$ cat src/rtl/sram_responder_pkg.sv
// Shared constants for the SRAM responder slice.
//   DEF_ADDR_WIDTH / DEF_DATA_WIDTH : default request address and data widths
//   DEF_MEM_DEPTH                   : default number of SRAM words
//   SRAM_RD_LATENCY                 : accept-to-FIFO-push latency in cycles
//   SRAM_RSP_FIFO_DEPTH             : response FIFO entries (= request credits)
package sram_responder_pkg;
  localparam int DEF_ADDR_WIDTH      = 8;
  localparam int DEF_DATA_WIDTH      = 8;
  localparam int DEF_MEM_DEPTH       = 256;
  localparam int SRAM_RD_LATENCY     = 2;
  localparam int SRAM_RSP_FIFO_DEPTH = 4;

  // Index width for an n-entry array; at least one bit so depth-1 arrays stay legal.
  function automatic int idx_width(input int n);
    return (n > 1) ? $clog2(n) : 1;
  endfunction
endpackage

$ cat src/rtl/sram_responder_if.sv
// Read request / response valid-ready bundle between the fetch path and the SRAM responder.
//   master : fetch side (drives request and response-ready)
//   slave  : responder side (drives request-ready and response)
interface sram_responder_if
  import sram_responder_pkg::*;
#(
  parameter int ADDR_WIDTH = DEF_ADDR_WIDTH,
  parameter int DATA_WIDTH = DEF_DATA_WIDTH
);
  logic                  m_req_vld;
  logic                  m_req_rdy;
  logic [ADDR_WIDTH-1:0] m_req_addr;
  logic                  m_rsp_vld;
  logic                  m_rsp_rdy;
  logic [DATA_WIDTH-1:0] m_rsp_data;

  modport master (
    output m_req_vld, m_req_addr, m_rsp_rdy,
    input  m_req_rdy, m_rsp_vld, m_rsp_data
  );

  modport slave (
    input  m_req_vld, m_req_addr, m_rsp_rdy,
    output m_req_rdy, m_rsp_vld, m_rsp_data
  );
endinterface

$ cat src/rtl/sram_responder_rsp_fifo.sv
// rsp_fifo: synchronous show-ahead FIFO holding read responses.
//   i_push/i_din : write an entry (ignored when full unless popping in the same cycle)
//   i_pop        : drop the head entry (ignored when empty)
//   o_dout       : head entry, forced to 0 while empty
//   o_empty/o_full : occupancy flags
module rsp_fifo
  import sram_responder_pkg::*;
#(
  parameter int DEPTH = SRAM_RSP_FIFO_DEPTH,
  parameter int WIDTH = DEF_DATA_WIDTH
) (
  input  logic             clk,
  input  logic             rst_n,
  input  logic             i_push,
  input  logic [WIDTH-1:0] i_din,
  input  logic             i_pop,
  output logic [WIDTH-1:0] o_dout,
  output logic             o_empty,
  output logic             o_full
);
  localparam int PTR_W = idx_width(DEPTH);
  localparam int CNT_W = $clog2(DEPTH + 1);
  localparam logic [PTR_W-1:0] LAST_PTR = PTR_W'(DEPTH - 1);
  localparam logic [CNT_W-1:0] FULL_CNT = CNT_W'(DEPTH);

  logic [WIDTH-1:0] r_mem [DEPTH];
  logic [PTR_W-1:0] r_rd_ptr;
  logic [PTR_W-1:0] r_wr_ptr;
  logic [CNT_W-1:0] r_count;
  logic             w_push;
  logic             w_pop;

  assign o_empty = (r_count == '0);
  assign o_full  = (r_count == FULL_CNT);
  assign o_dout  = o_empty ? '0 : r_mem[r_rd_ptr];
  assign w_pop   = i_pop && !o_empty;
  // When full, a simultaneous pop frees the slot the push lands in.
  assign w_push  = i_push && (!o_full || w_pop);

  always_ff @(posedge clk) begin
    if (w_push) r_mem[r_wr_ptr] <= i_din;
  end

  always_ff @(posedge clk or negedge rst_n) begin
    if (!rst_n) begin
      r_rd_ptr <= '0;
      r_wr_ptr <= '0;
      r_count  <= '0;
    end else begin
      if (w_push) r_wr_ptr <= (r_wr_ptr == LAST_PTR) ? '0 : r_wr_ptr + 1'b1;
      if (w_pop)  r_rd_ptr <= (r_rd_ptr == LAST_PTR) ? '0 : r_rd_ptr + 1'b1;
      case ({w_push, w_pop})
        2'b10:   r_count <= r_count + 1'b1;
        2'b01:   r_count <= r_count - 1'b1;
        default: r_count <= r_count;
      endcase
    end
  end
endmodule

$ cat src/rtl/sram_responder.sv
// sram_responder: memory-side responder for the fetch path read interface.
//   clk, rst_n            : clock, async active-low reset
//   bus (slave)           : read request / in-order response handshake
//   wr_en/wr_addr/wr_data : sideband write port (preload / update)
//   outstanding           : accepted requests not yet popped
//   err_oob               : sticky out-of-range access flag
// Reads sample the array on the accept edge, ride a RD_LATENCY-deep shift register and
// land in rsp_fifo. Request credits equal FIFO depth, so the FIFO cannot overflow.
module sram_responder
  import sram_responder_pkg::*;
#(
  parameter int ADDR_WIDTH     = DEF_ADDR_WIDTH,
  parameter int DATA_WIDTH     = DEF_DATA_WIDTH,
  parameter int MEM_DEPTH      = DEF_MEM_DEPTH,
  parameter int RD_LATENCY     = SRAM_RD_LATENCY,
  parameter int RSP_FIFO_DEPTH = SRAM_RSP_FIFO_DEPTH
) (
  input  logic                                   clk,
  input  logic                                   rst_n,
  sram_responder_if.slave                        bus,
  input  logic                                   wr_en,
  input  logic [ADDR_WIDTH-1:0]                  wr_addr,
  input  logic [DATA_WIDTH-1:0]                  wr_data,
  output logic [$clog2(RSP_FIFO_DEPTH+1)-1:0]    outstanding,
  output logic                                   err_oob
);
  localparam int CNT_W  = $clog2(RSP_FIFO_DEPTH + 1);
  localparam int MEM_AW = idx_width(MEM_DEPTH);
  localparam logic [CNT_W-1:0]    CREDITS   = CNT_W'(RSP_FIFO_DEPTH);
  localparam logic [ADDR_WIDTH:0] DEPTH_LIM = (ADDR_WIDTH + 1)'(MEM_DEPTH);

  logic [DATA_WIDTH-1:0] r_mem [MEM_DEPTH];
  logic [RD_LATENCY-1:0] r_pipe_vld;
  logic [DATA_WIDTH-1:0] r_pipe_data [RD_LATENCY];
  logic [CNT_W-1:0]      r_outstanding;
  logic                  r_err_oob;

  logic                  w_accept;
  logic                  w_pop;
  logic                  w_rd_in_range;
  logic                  w_wr_in_range;
  logic [DATA_WIDTH-1:0] w_rd_data;
  logic                  w_fifo_empty;
  logic                  w_unused_fifo_full;

  assign bus.m_req_rdy = (r_outstanding < CREDITS);
  assign bus.m_rsp_vld = !w_fifo_empty;
  assign w_accept      = bus.m_req_vld && bus.m_req_rdy;
  assign w_pop         = bus.m_rsp_vld && bus.m_rsp_rdy;
  assign w_rd_in_range = ({1'b0, bus.m_req_addr} < DEPTH_LIM);
  assign w_wr_in_range = ({1'b0, wr_addr} < DEPTH_LIM);
  assign w_rd_data     = w_rd_in_range ? r_mem[bus.m_req_addr[MEM_AW-1:0]] : '0;
  assign outstanding   = r_outstanding;
  assign err_oob       = r_err_oob;

  // Array is not reset so contents survive rst_n. Non-blocking write gives read-first
  // behaviour against the read sampled on the same edge.
  always_ff @(posedge clk) begin
    if (wr_en && w_wr_in_range) r_mem[wr_addr[MEM_AW-1:0]] <= wr_data;
  end

  always_ff @(posedge clk or negedge rst_n) begin
    if (!rst_n) begin
      r_pipe_vld <= '0;
      for (int i = 0; i < RD_LATENCY; i++) r_pipe_data[i] <= '0;
    end else begin
      r_pipe_vld[0]  <= w_accept;
      r_pipe_data[0] <= w_rd_data;
      for (int i = 1; i < RD_LATENCY; i++) begin
        r_pipe_vld[i]  <= r_pipe_vld[i-1];
        r_pipe_data[i] <= r_pipe_data[i-1];
      end
    end
  end

  always_ff @(posedge clk or negedge rst_n) begin
    if (!rst_n) begin
      r_outstanding <= '0;
      r_err_oob     <= 1'b0;
    end else begin
      case ({w_accept, w_pop})
        2'b10:   r_outstanding <= r_outstanding + 1'b1;
        2'b01:   r_outstanding <= r_outstanding - 1'b1;
        default: r_outstanding <= r_outstanding;
      endcase
      if ((w_accept && !w_rd_in_range) || (wr_en && !w_wr_in_range)) r_err_oob <= 1'b1;
    end
  end

  rsp_fifo #(
    .DEPTH (RSP_FIFO_DEPTH),
    .WIDTH (DATA_WIDTH)
  ) u_rsp_fifo (
    .clk     (clk),
    .rst_n   (rst_n),
    .i_push  (r_pipe_vld[RD_LATENCY-1]),
    .i_din   (r_pipe_data[RD_LATENCY-1]),
    .i_pop   (w_pop),
    .o_dout  (bus.m_rsp_data),
    .o_empty (w_fifo_empty),
    .o_full  (w_unused_fifo_full)
  );
endmodule
$ cat src/flat_wrapper.sv
// flat-port wrapper written by rule: the top's interface ports become plain ports
module sram_responder_flat import sram_responder_pkg::*;
#(
  parameter int ADDR_WIDTH     = DEF_ADDR_WIDTH,
  parameter int DATA_WIDTH     = DEF_DATA_WIDTH,
  parameter int MEM_DEPTH      = DEF_MEM_DEPTH,
  parameter int RD_LATENCY     = SRAM_RD_LATENCY,
  parameter int RSP_FIFO_DEPTH = SRAM_RSP_FIFO_DEPTH
)
  (clk, rst_n, wr_en, wr_addr, wr_data, outstanding, err_oob, bus_m_req_vld, bus_m_req_addr, bus_m_rsp_rdy, bus_m_req_rdy, bus_m_rsp_vld, bus_m_rsp_data);
  sram_responder_if #(.ADDR_WIDTH(ADDR_WIDTH), .DATA_WIDTH(DATA_WIDTH)) bus_i ();
  input  logic clk;
  input  logic rst_n;
  input  logic wr_en;
  input  logic [ADDR_WIDTH-1:0] wr_addr;
  input  logic [DATA_WIDTH-1:0] wr_data;
  output logic [$clog2(RSP_FIFO_DEPTH+1)-1:0] outstanding;
  output logic err_oob;
  input wire logic [$bits(bus_i.m_req_vld)-1:0] bus_m_req_vld;
  input wire logic [$bits(bus_i.m_req_addr)-1:0] bus_m_req_addr;
  input wire logic [$bits(bus_i.m_rsp_rdy)-1:0] bus_m_rsp_rdy;
  output wire logic [$bits(bus_i.m_req_rdy)-1:0] bus_m_req_rdy;
  output wire logic [$bits(bus_i.m_rsp_vld)-1:0] bus_m_rsp_vld;
  output wire logic [$bits(bus_i.m_rsp_data)-1:0] bus_m_rsp_data;
  assign bus_i.m_req_vld = bus_m_req_vld;
  assign bus_i.m_req_addr = bus_m_req_addr;
  assign bus_i.m_rsp_rdy = bus_m_rsp_rdy;
  assign bus_m_req_rdy = bus_i.m_req_rdy;
  assign bus_m_rsp_vld = bus_i.m_rsp_vld;
  assign bus_m_rsp_data = bus_i.m_rsp_data;
  sram_responder #(.ADDR_WIDTH(ADDR_WIDTH), .DATA_WIDTH(DATA_WIDTH), .MEM_DEPTH(MEM_DEPTH), .RD_LATENCY(RD_LATENCY), .RSP_FIFO_DEPTH(RSP_FIFO_DEPTH)) u_core (.clk(clk), .rst_n(rst_n), .bus(bus_i), .wr_en(wr_en), .wr_addr(wr_addr), .wr_data(wr_data), .outstanding(outstanding), .err_oob(err_oob));
endmodule
$ cat config.mk
export PLATFORM = ihp-sg13g2
export DESIGN_NAME = sram_responder_flat
export DESIGN_NICKNAME = d
export VERILOG_FILES = /design/src/rtl/sram_responder_pkg.sv /design/src/rtl/sram_responder_if.sv /design/src/rtl/sram_responder_rsp_fifo.sv /design/src/rtl/sram_responder.sv /design/src/flat_wrapper.sv
export SDC_FILE = /design/constraint.sdc
export NUM_CORES = 2
export LEC_CHECK = 0
export BUFFER_PORTS_ARGS = -buffer_cell sg13g2_buf_2
export CAP_MARGIN = 15
export CORE_ASPECT_RATIO = 1.2
export CORE_UTILIZATION = 62
export CTS_CLUSTER_SIZE = 7
export DETAILED_ROUTE_END_ITERATION = 12
export GPL_TIMING_DRIVEN = 1
export PLACE_DENSITY = 0.82
export RECOVER_POWER = 25
export SETUP_SLACK_MARGIN = 0.2
export SLEW_MARGIN = 20
export SYNTH_ARGS = -nofsm -noshare
export SYNTH_HDL_FRONTEND = slang
export SYNTH_SLANG_ARGS = --single-unit
$ cat constraint.sdc
create_clock -name clk -period 1.8 [get_ports clk]
set_input_delay 0.18 -clock clk [delete_from_list [all_inputs] [get_ports clk]]
set_output_delay 0.18 -clock clk [all_outputs]
set_load 0.01 [all_outputs]
# Word-level counts from Yosys, hierarchy flattened

Memory sizes are Yosys's and may differ from the RTL's. A register that Yosys moved wholly into a read port is not among the register bits.
Cells that the tools add are included.

Bits in registers: 20
RAM bits: 2080
Bits of input ports: 29
Output and inout bits: 14
Logic and storage cells: 42
Memories: 2

Add/subtract/negate cells: 6
Order comparisons: 1
Equality and inequality tests: 7
Multiplexer cells: 9
Reduce and logical (&&, ||, !) cells: 11

Memories:

| memory                  | words | width | read ports | clocked after Yosys merged registers in | write ports | line                          | RTL |
|---|---|---|---|---|---|---|---|
| u_core.r_mem            | 256   | 8     | 1          | 1                                       | 1           | sram_responder.sv:32          | `logic [DATA_WIDTH-1:0] r_mem [MEM_DEPTH];` |
| u_core.u_rsp_fifo.r_mem | 4     | 8     | 1          | 0                                       | 1           | sram_responder_rsp_fifo.sv:26 | `logic [WIDTH-1:0] r_mem [DEPTH];` |

Operator list:

| operator              | number |
|---|---|
| $pmux W3 S2           | 2 |
| $eq A2 B2 Y1 const B  | 4 |
| $mux W8               | 1 |
| $add A3 B1 Y3 const B | 2 |
| $sub A3 B1 Y3 const B | 2 |
| $add A2 B1 Y2 const B | 2 |
| $eq A2 B1 Y1 const B  | 2 |
| $logic_and A1 B1 Y1   | 4 |
| $mux W1               | 4 |
| $mux W2               | 2 |
| $reduce_bool A2 Y1    | 2 |
| $eq A3 B3 Y1 const B  | 1 |
| $logic_not A1 Y1      | 3 |
| $logic_not A3 Y1      | 1 |
| $lt A3 B3 Y1 const B  | 1 |
| $logic_or A1 B1 Y1    | 1 |

# Depth between registers and ports, before layout

Word-level depth: 8
Depth in mapped cells: 12
Mapped depth without buffers: 7

# Cells and area by module

From an unflattened synthesis, not the netlist that was laid out.

Cells, all modules: 6462
Area, all modules: 182293.4 sq um

By module, submodules not included:

| module         | times used | cells each | area each (sq um) | seq. area each (sq um) |
|---|---|---|---|---|
| sram_responder | 1          | 6325       | 178822.5          | 101357.8 |
| rsp_fifo       | 1          | 137        | 3470.9            | 1910.6 |

# Worst setup path after synthesis

No wires, ideal clock.

Path type: input port to flip-flop
Start: input port bus_m_req_addr[0]
End: register u_core.r_pipe_data[9] in the netlist's numbering (read register of u_core.r_mem)
Data arrival time: 1.218 ns
Required time: 1.665 ns
Setup slack: 0.447 ns
Cell stages on the path: 10
Cells stage by stage: buf_8 buf_16 buf_8 buf_4 mux2_1 mux4_1 a21oi_1 o21ai_1 a221oi_1 nand4_1

RTL lines:

| element         | line                 | RTL |
|---|---|---|
| start, declared | flat_wrapper.sv:20   | `input wire logic [$bits(bus_i.m_req_addr)-1:0] bus_m_req_addr;` |
| end, declared   | sram_responder.sv:34 | `logic [DATA_WIDTH-1:0] r_pipe_data [RD_LATENCY];` |

# Final worst setup path

Start: input port wr_addr[1]
End: memory u_core.r_mem[102][4] in the netlist's numbering

RTL lines:

| element         | line                 | RTL |
|---|---|---|
| start, declared | flat_wrapper.sv:15   | `input logic [ADDR_WIDTH-1:0] wr_addr;` |
| end, declared   | sram_responder.sv:32 |  |

Straight into the memory's write port.

==> summary.md <==
| Metric | Value |
|---|---|
| Status | `finished, violations left` |
| Violations in the final reports | `max-fanout violations, negative setup slack` |
| First-pass iteration count of the detailed router | `5` |
| Maximum number of pins on one net before global-route repair | `17` |
| Die Ht | `roughly 630 µm` |
| Detail-routed via count per cell | `between 6 and 7` |
| Post-route clock period utilization | `1.00` |
| Top_reg_cell synth | `sg13g2_dfrbpq_1` |
| Final-layout fill cell count | `9877` |
| Die ar. | `roughly 330000 µm²` |
| CP max stage cell | `sg13g2_buf_1` |
| Top-Level Pins | `43` |
| WP data arrival | `around 2.1 ns` |
| Placeable core region | `between 200000 and 300000 µm²` |
| Via count of the first global-routing pass | `around 67000` |
| Post-Route WL | `416000 µm` |
| Routed wirelength normalized by instance count | `about 43 µm` |
| Final count of hold timing violations | `0` |
| # port buffers | `between 40 and 50` |
| Transition at the pin with the smallest max-transition slack | `between 0.6 and 0.7 ns` |
| Largest delay share family, worst path | `buffers and inverters` |
| Element type at the critical path end | `flip-flop` |
| Die width | `528 µm` |
| Skew-Pair Late Insertion Delay | `0.46 ns` |
| Max-fanout violation count | `1` |
| Clock-pin slew of the registers on the worst-case setup and hold paths | `about 0.02 ns` |
| Largest cells by area after synthesis | `sg13g2_dfrbpq_1 57%, sg13g2_mux2_1 21%, sg13g2_mux4_1 11%` |
| Most Frequent Cell on Critical Path | `sg13g2_buf_1` |
| Worst hold path stage count | `3` |
| Cell Pwr Density | `roughly 560 nW/µm²` |
| Final Slew Violations | `0` |
| Detailed-route DRC error count | `0` |
| Reg-to-reg critical path startpoint | `u_core.r_mem[9][3]` |
| Average size of a mapped cell | `approximately 27 µm²` |
| Layout Nets | `between 9000 and 10000` |
| Crit path required time | `approximately 2.1 ns` |
| First-pass GRT wire length | `590000 µm` |
| Critical path fanouts, max | `8` |
| Worst slew slack as a fraction of its limit | `0.722` |
| Post-route antenna net violation count | `0` |
| Seq/Total Area, Yosys | `0.571` |
| Critical path class | `in -> reg` |
| Reported max-cap violation count | `0` |
| Maximum clock insertion buffer count | `4` |
| Internal reg-to-reg setup slack | `0.14 ns` |
| Share of Yosys cell area claimed by the top area cell type | `0.571` |
| Fin worst setup slack | `-0.00208 ns` |
| Tap Cells | `0` |
| Number of distinct standard cells referenced by the synthesized netlist | `37` |
| Setup repair after global routing missed its margin | `yes` |
| Clock tree from TritonCTS | `built` |
| Share of final-layout standard cells stronger than drive strength 1 | `0.116` |
| Sum of Metal3 wire segment lengths after detailed routing | `~180000 µm` |
| Overall routing resource usage | `0.157` |
| Setup TNS | `-0.00208 ns` |
| Top achievable clock speed | `0.555 GHz` |
| Critical path, cell by cell | `buf_1, inv_1, nor3_1, nand2_1, buf_1, buf_1, nor2_1, buf_1, mux2_1` |
| DP Wirelength | `about 310000 µm` |
| Leakage power figure | `6.28 µW` |
| Post-synthesis instance total | `6663` |
| Post-route Metal2 wirelength | `213000 µm` |
| CTS buffer count | `between 300 and 400` |
| GPL Wtd Cong | `between 0.5 and 0.6` |
| Effective utilization at floorplan | `0.622` |
| Number of cells on the worst reg-to-reg path | `8` |
| DR WL Metal4 | `approximately 25000 µm` |
| Clock net sink count | `approximately 2100` |
| End of the worst register-to-register path | `u_core.r_pipe_data[11]` |
| Post-layout minimum cycle time | `between 1.5 and 2 ns` |
| Cell taking the most area after synthesis | `sg13g2_dfrbpq_1` |
| WHS Endpoint | `u_core.r_mem[2][5]` |
| Seq cells post-synth | `approximately 2100` |
| Largest stage delay on the critical path | `about 0.41 ns` |
| Number of DRC markers in iteration 0 | `between 5000 and 6000` |
| Yosys warns | `1` |
| Startpoint of the tightest hold check path | `wr_data[5]` |
| Count of endpoints failing setup in the final report | `1` |
| Count of H-tree levels built during CTS | `6` |
| Crit path buffers/inverters | `5` |
| Layout Utilization | `0.761` |
| Number of core rows | `~160` |
| Worst clock skew on the final layout | `0.0142 ns` |
| Via count | `about 65000` |
| Cell area after synthesis | `181000 µm²` |
| Startpoint Class | `input port` |
| Synth-to-Final Area Change | `22.3%` |
| Min-delay worst type | `in -> reg` |
| Cell at the root of the clock tree | `sg13g2_buf_16` |
| Post-placement worst setup slack | `-0.821 ns` |
| Number of antenna violations at the first check in global routing | `5` |
| Aggregate global routing overflow | `0` |
| Worst IR Drop VDD | `12.6 mV` |
## cell usage in the layout (no fill, tap or decap), types with 9 or more instances in the layout
cell / count
sg13g2_buf_4: 126
sg13g2_buf_16: 428
sg13g2_nor3_1: 24
sg13g2_a21oi_1: 56
sg13g2_inv_1: 19
sg13g2_nand3_1: 52
sg13g2_buf_8: 198
sg13g2_or2_1: 9
sg13g2_o21ai_1: 73
sg13g2_a22oi_1: 133
sg13g2_dfrbpq_1: 2092
sg13g2_mux2_1: 2141
sg13g2_dfrbpq_2: 16
sg13g2_buf_2: 338
sg13g2_nor4_1: 24
sg13g2_and2_1: 26
sg13g2_nand2_1: 153
sg13g2_a21oi_2: 11
sg13g2_nor2b_1: 41
sg13g2_buf_1: 781
sg13g2_nand4_1: 28
sg13g2_tiehi: 2080
sg13g2_nor2_1: 280
sg13g2_nand2b_1: 68
sg13g2_a221oi_1: 30
sg13g2_mux4_1: 505
## cell usage after synthesis (69+ instances only)
cell type / count
sg13g2_nor2_1: 281
sg13g2_nand2_1: 157
sg13g2_nand2b_1: 69
sg13g2_buf_4: 191
sg13g2_mux2_1: 2141
sg13g2_mux4_1: 505
sg13g2_buf_1: 289
sg13g2_dfrbpq_1: 2108
sg13g2_buf_2: 240
sg13g2_buf_8: 99
sg13g2_o21ai_1: 73
sg13g2_a22oi_1: 133
## power by group
group | switching [µW] | internal (µW) | total [µW]
registers | 1070 | 67100 | 68200
clock network | 15300 | 32500 | 47700
logic | 3740 | 4100 | 7840
total | 20100 | 104000 | 124000
## metal layers
metal   track usage  vias up  part of all wire
Metal4       0.0135       69             0.061
Metal3        0.241     2584              0.42
Metal5     0.000928        -            0.0028
Metal2        0.386    31700              0.51
Metal1            -    30700                 -
## layout make-up
class / count / area (µm²) / share of cell area
sequential: 2108 / 103000 / 0.467
multi-input combinational: 3706 / 67700 / 0.307
clock buffer: 402 / 18200 / 0.0825
timing repair buffer: 1474 / 16500 / 0.0746
tie: 2081 / 15100 / 0.0683
inverter: 20 / 112 / 0.000509
antenna: 2 / 10.9 / 0.0000493
clock inverter: 1 / 5.44 / 0.0000246
## flip-flops by register name (all words and copies together) (netlist names)
register / flops
u_core.r_mem: 2048
u_core.u_rsp_fifo.r_mem: 32
u_core.r_pipe_data: 16
u_core.outstanding: 3
u_core.u_rsp_fifo.r_count: 3
u_core.r_pipe_vld: 2
u_core.u_rsp_fifo.r_rd_ptr: 2
u_core.u_rsp_fifo.r_wr_ptr: 2
## kinds of logic (layout without fill, tap and decap cells)
group | Yosys count | count (layout) | synth area share
AO/OA/AOI/OAI | 308 | 308 | 0.0178
XOR/XNOR | 9 | 9 | 0.000723
buffers and inverters | 847 | 1897 | 0.0545
flip-flops | 2108 | 2108 | 0.571
multiplexers | 2646 | 2646 | 0.321
other | 2 | 2083 | 0.0000803
AND/OR/NAND/NOR | 743 | 743 | 0.0340
## what timing repair did
action	4_1_cts	5_1_grt
endpoints found under the hold margin	17	0
pin swaps	19	31
resized for setup	36	47
gates cloned	0	0
setup endpoints to repair	16	9
hold buffers	5	0
setup buffers	2	15
## stage by stage
step                      total power, µW  cell area, µm²  hold slack, ns  instances
after floorplan                     73500          196000           0.184       8742
after global placement              75700          203000           0.193       9364
after detailed placement            76000          203000           0.188       9367
after CTS                          123000          222000         0.00608       9777
after global routing               126000          221000          0.0355       9792
final                              124000          221000          0.0897       9794
## worst max path at each step
stage / end / slack (ns) / cells after the start / start
final: u_core.r_mem[102][4] / -0.002 / 9 / wr_addr[1]
after global routing: u_core.r_mem[102][2] / 0.06 / 9 / wr_addr[1]
after CTS: u_core.r_pipe_data[12] / 0.16 / 13 / bus_m_req_addr[0]
after detailed placement: u_core.r_pipe_data[12] / -0.82 / 12 / bus_m_req_addr[1]
after global placement: u_core.r_pipe_data[12] / -0.76 / 12 / bus_m_req_addr[3]
after floorplan: u_core.r_pipe_data[9] / 0.45 / 10 / bus_m_req_addr[0]
## worst reg2reg max path: cells and delay by family (launching register included)
family | cells | stage delay [ns]
simple gates | 4 | 0.56
buf+inv | 1 | 0.15
flops | 1 | 0.18
mux | 1 | 0.25
compound gates | 2 | 0.42
No activity file was read; power rests on OpenSTA's default activity.
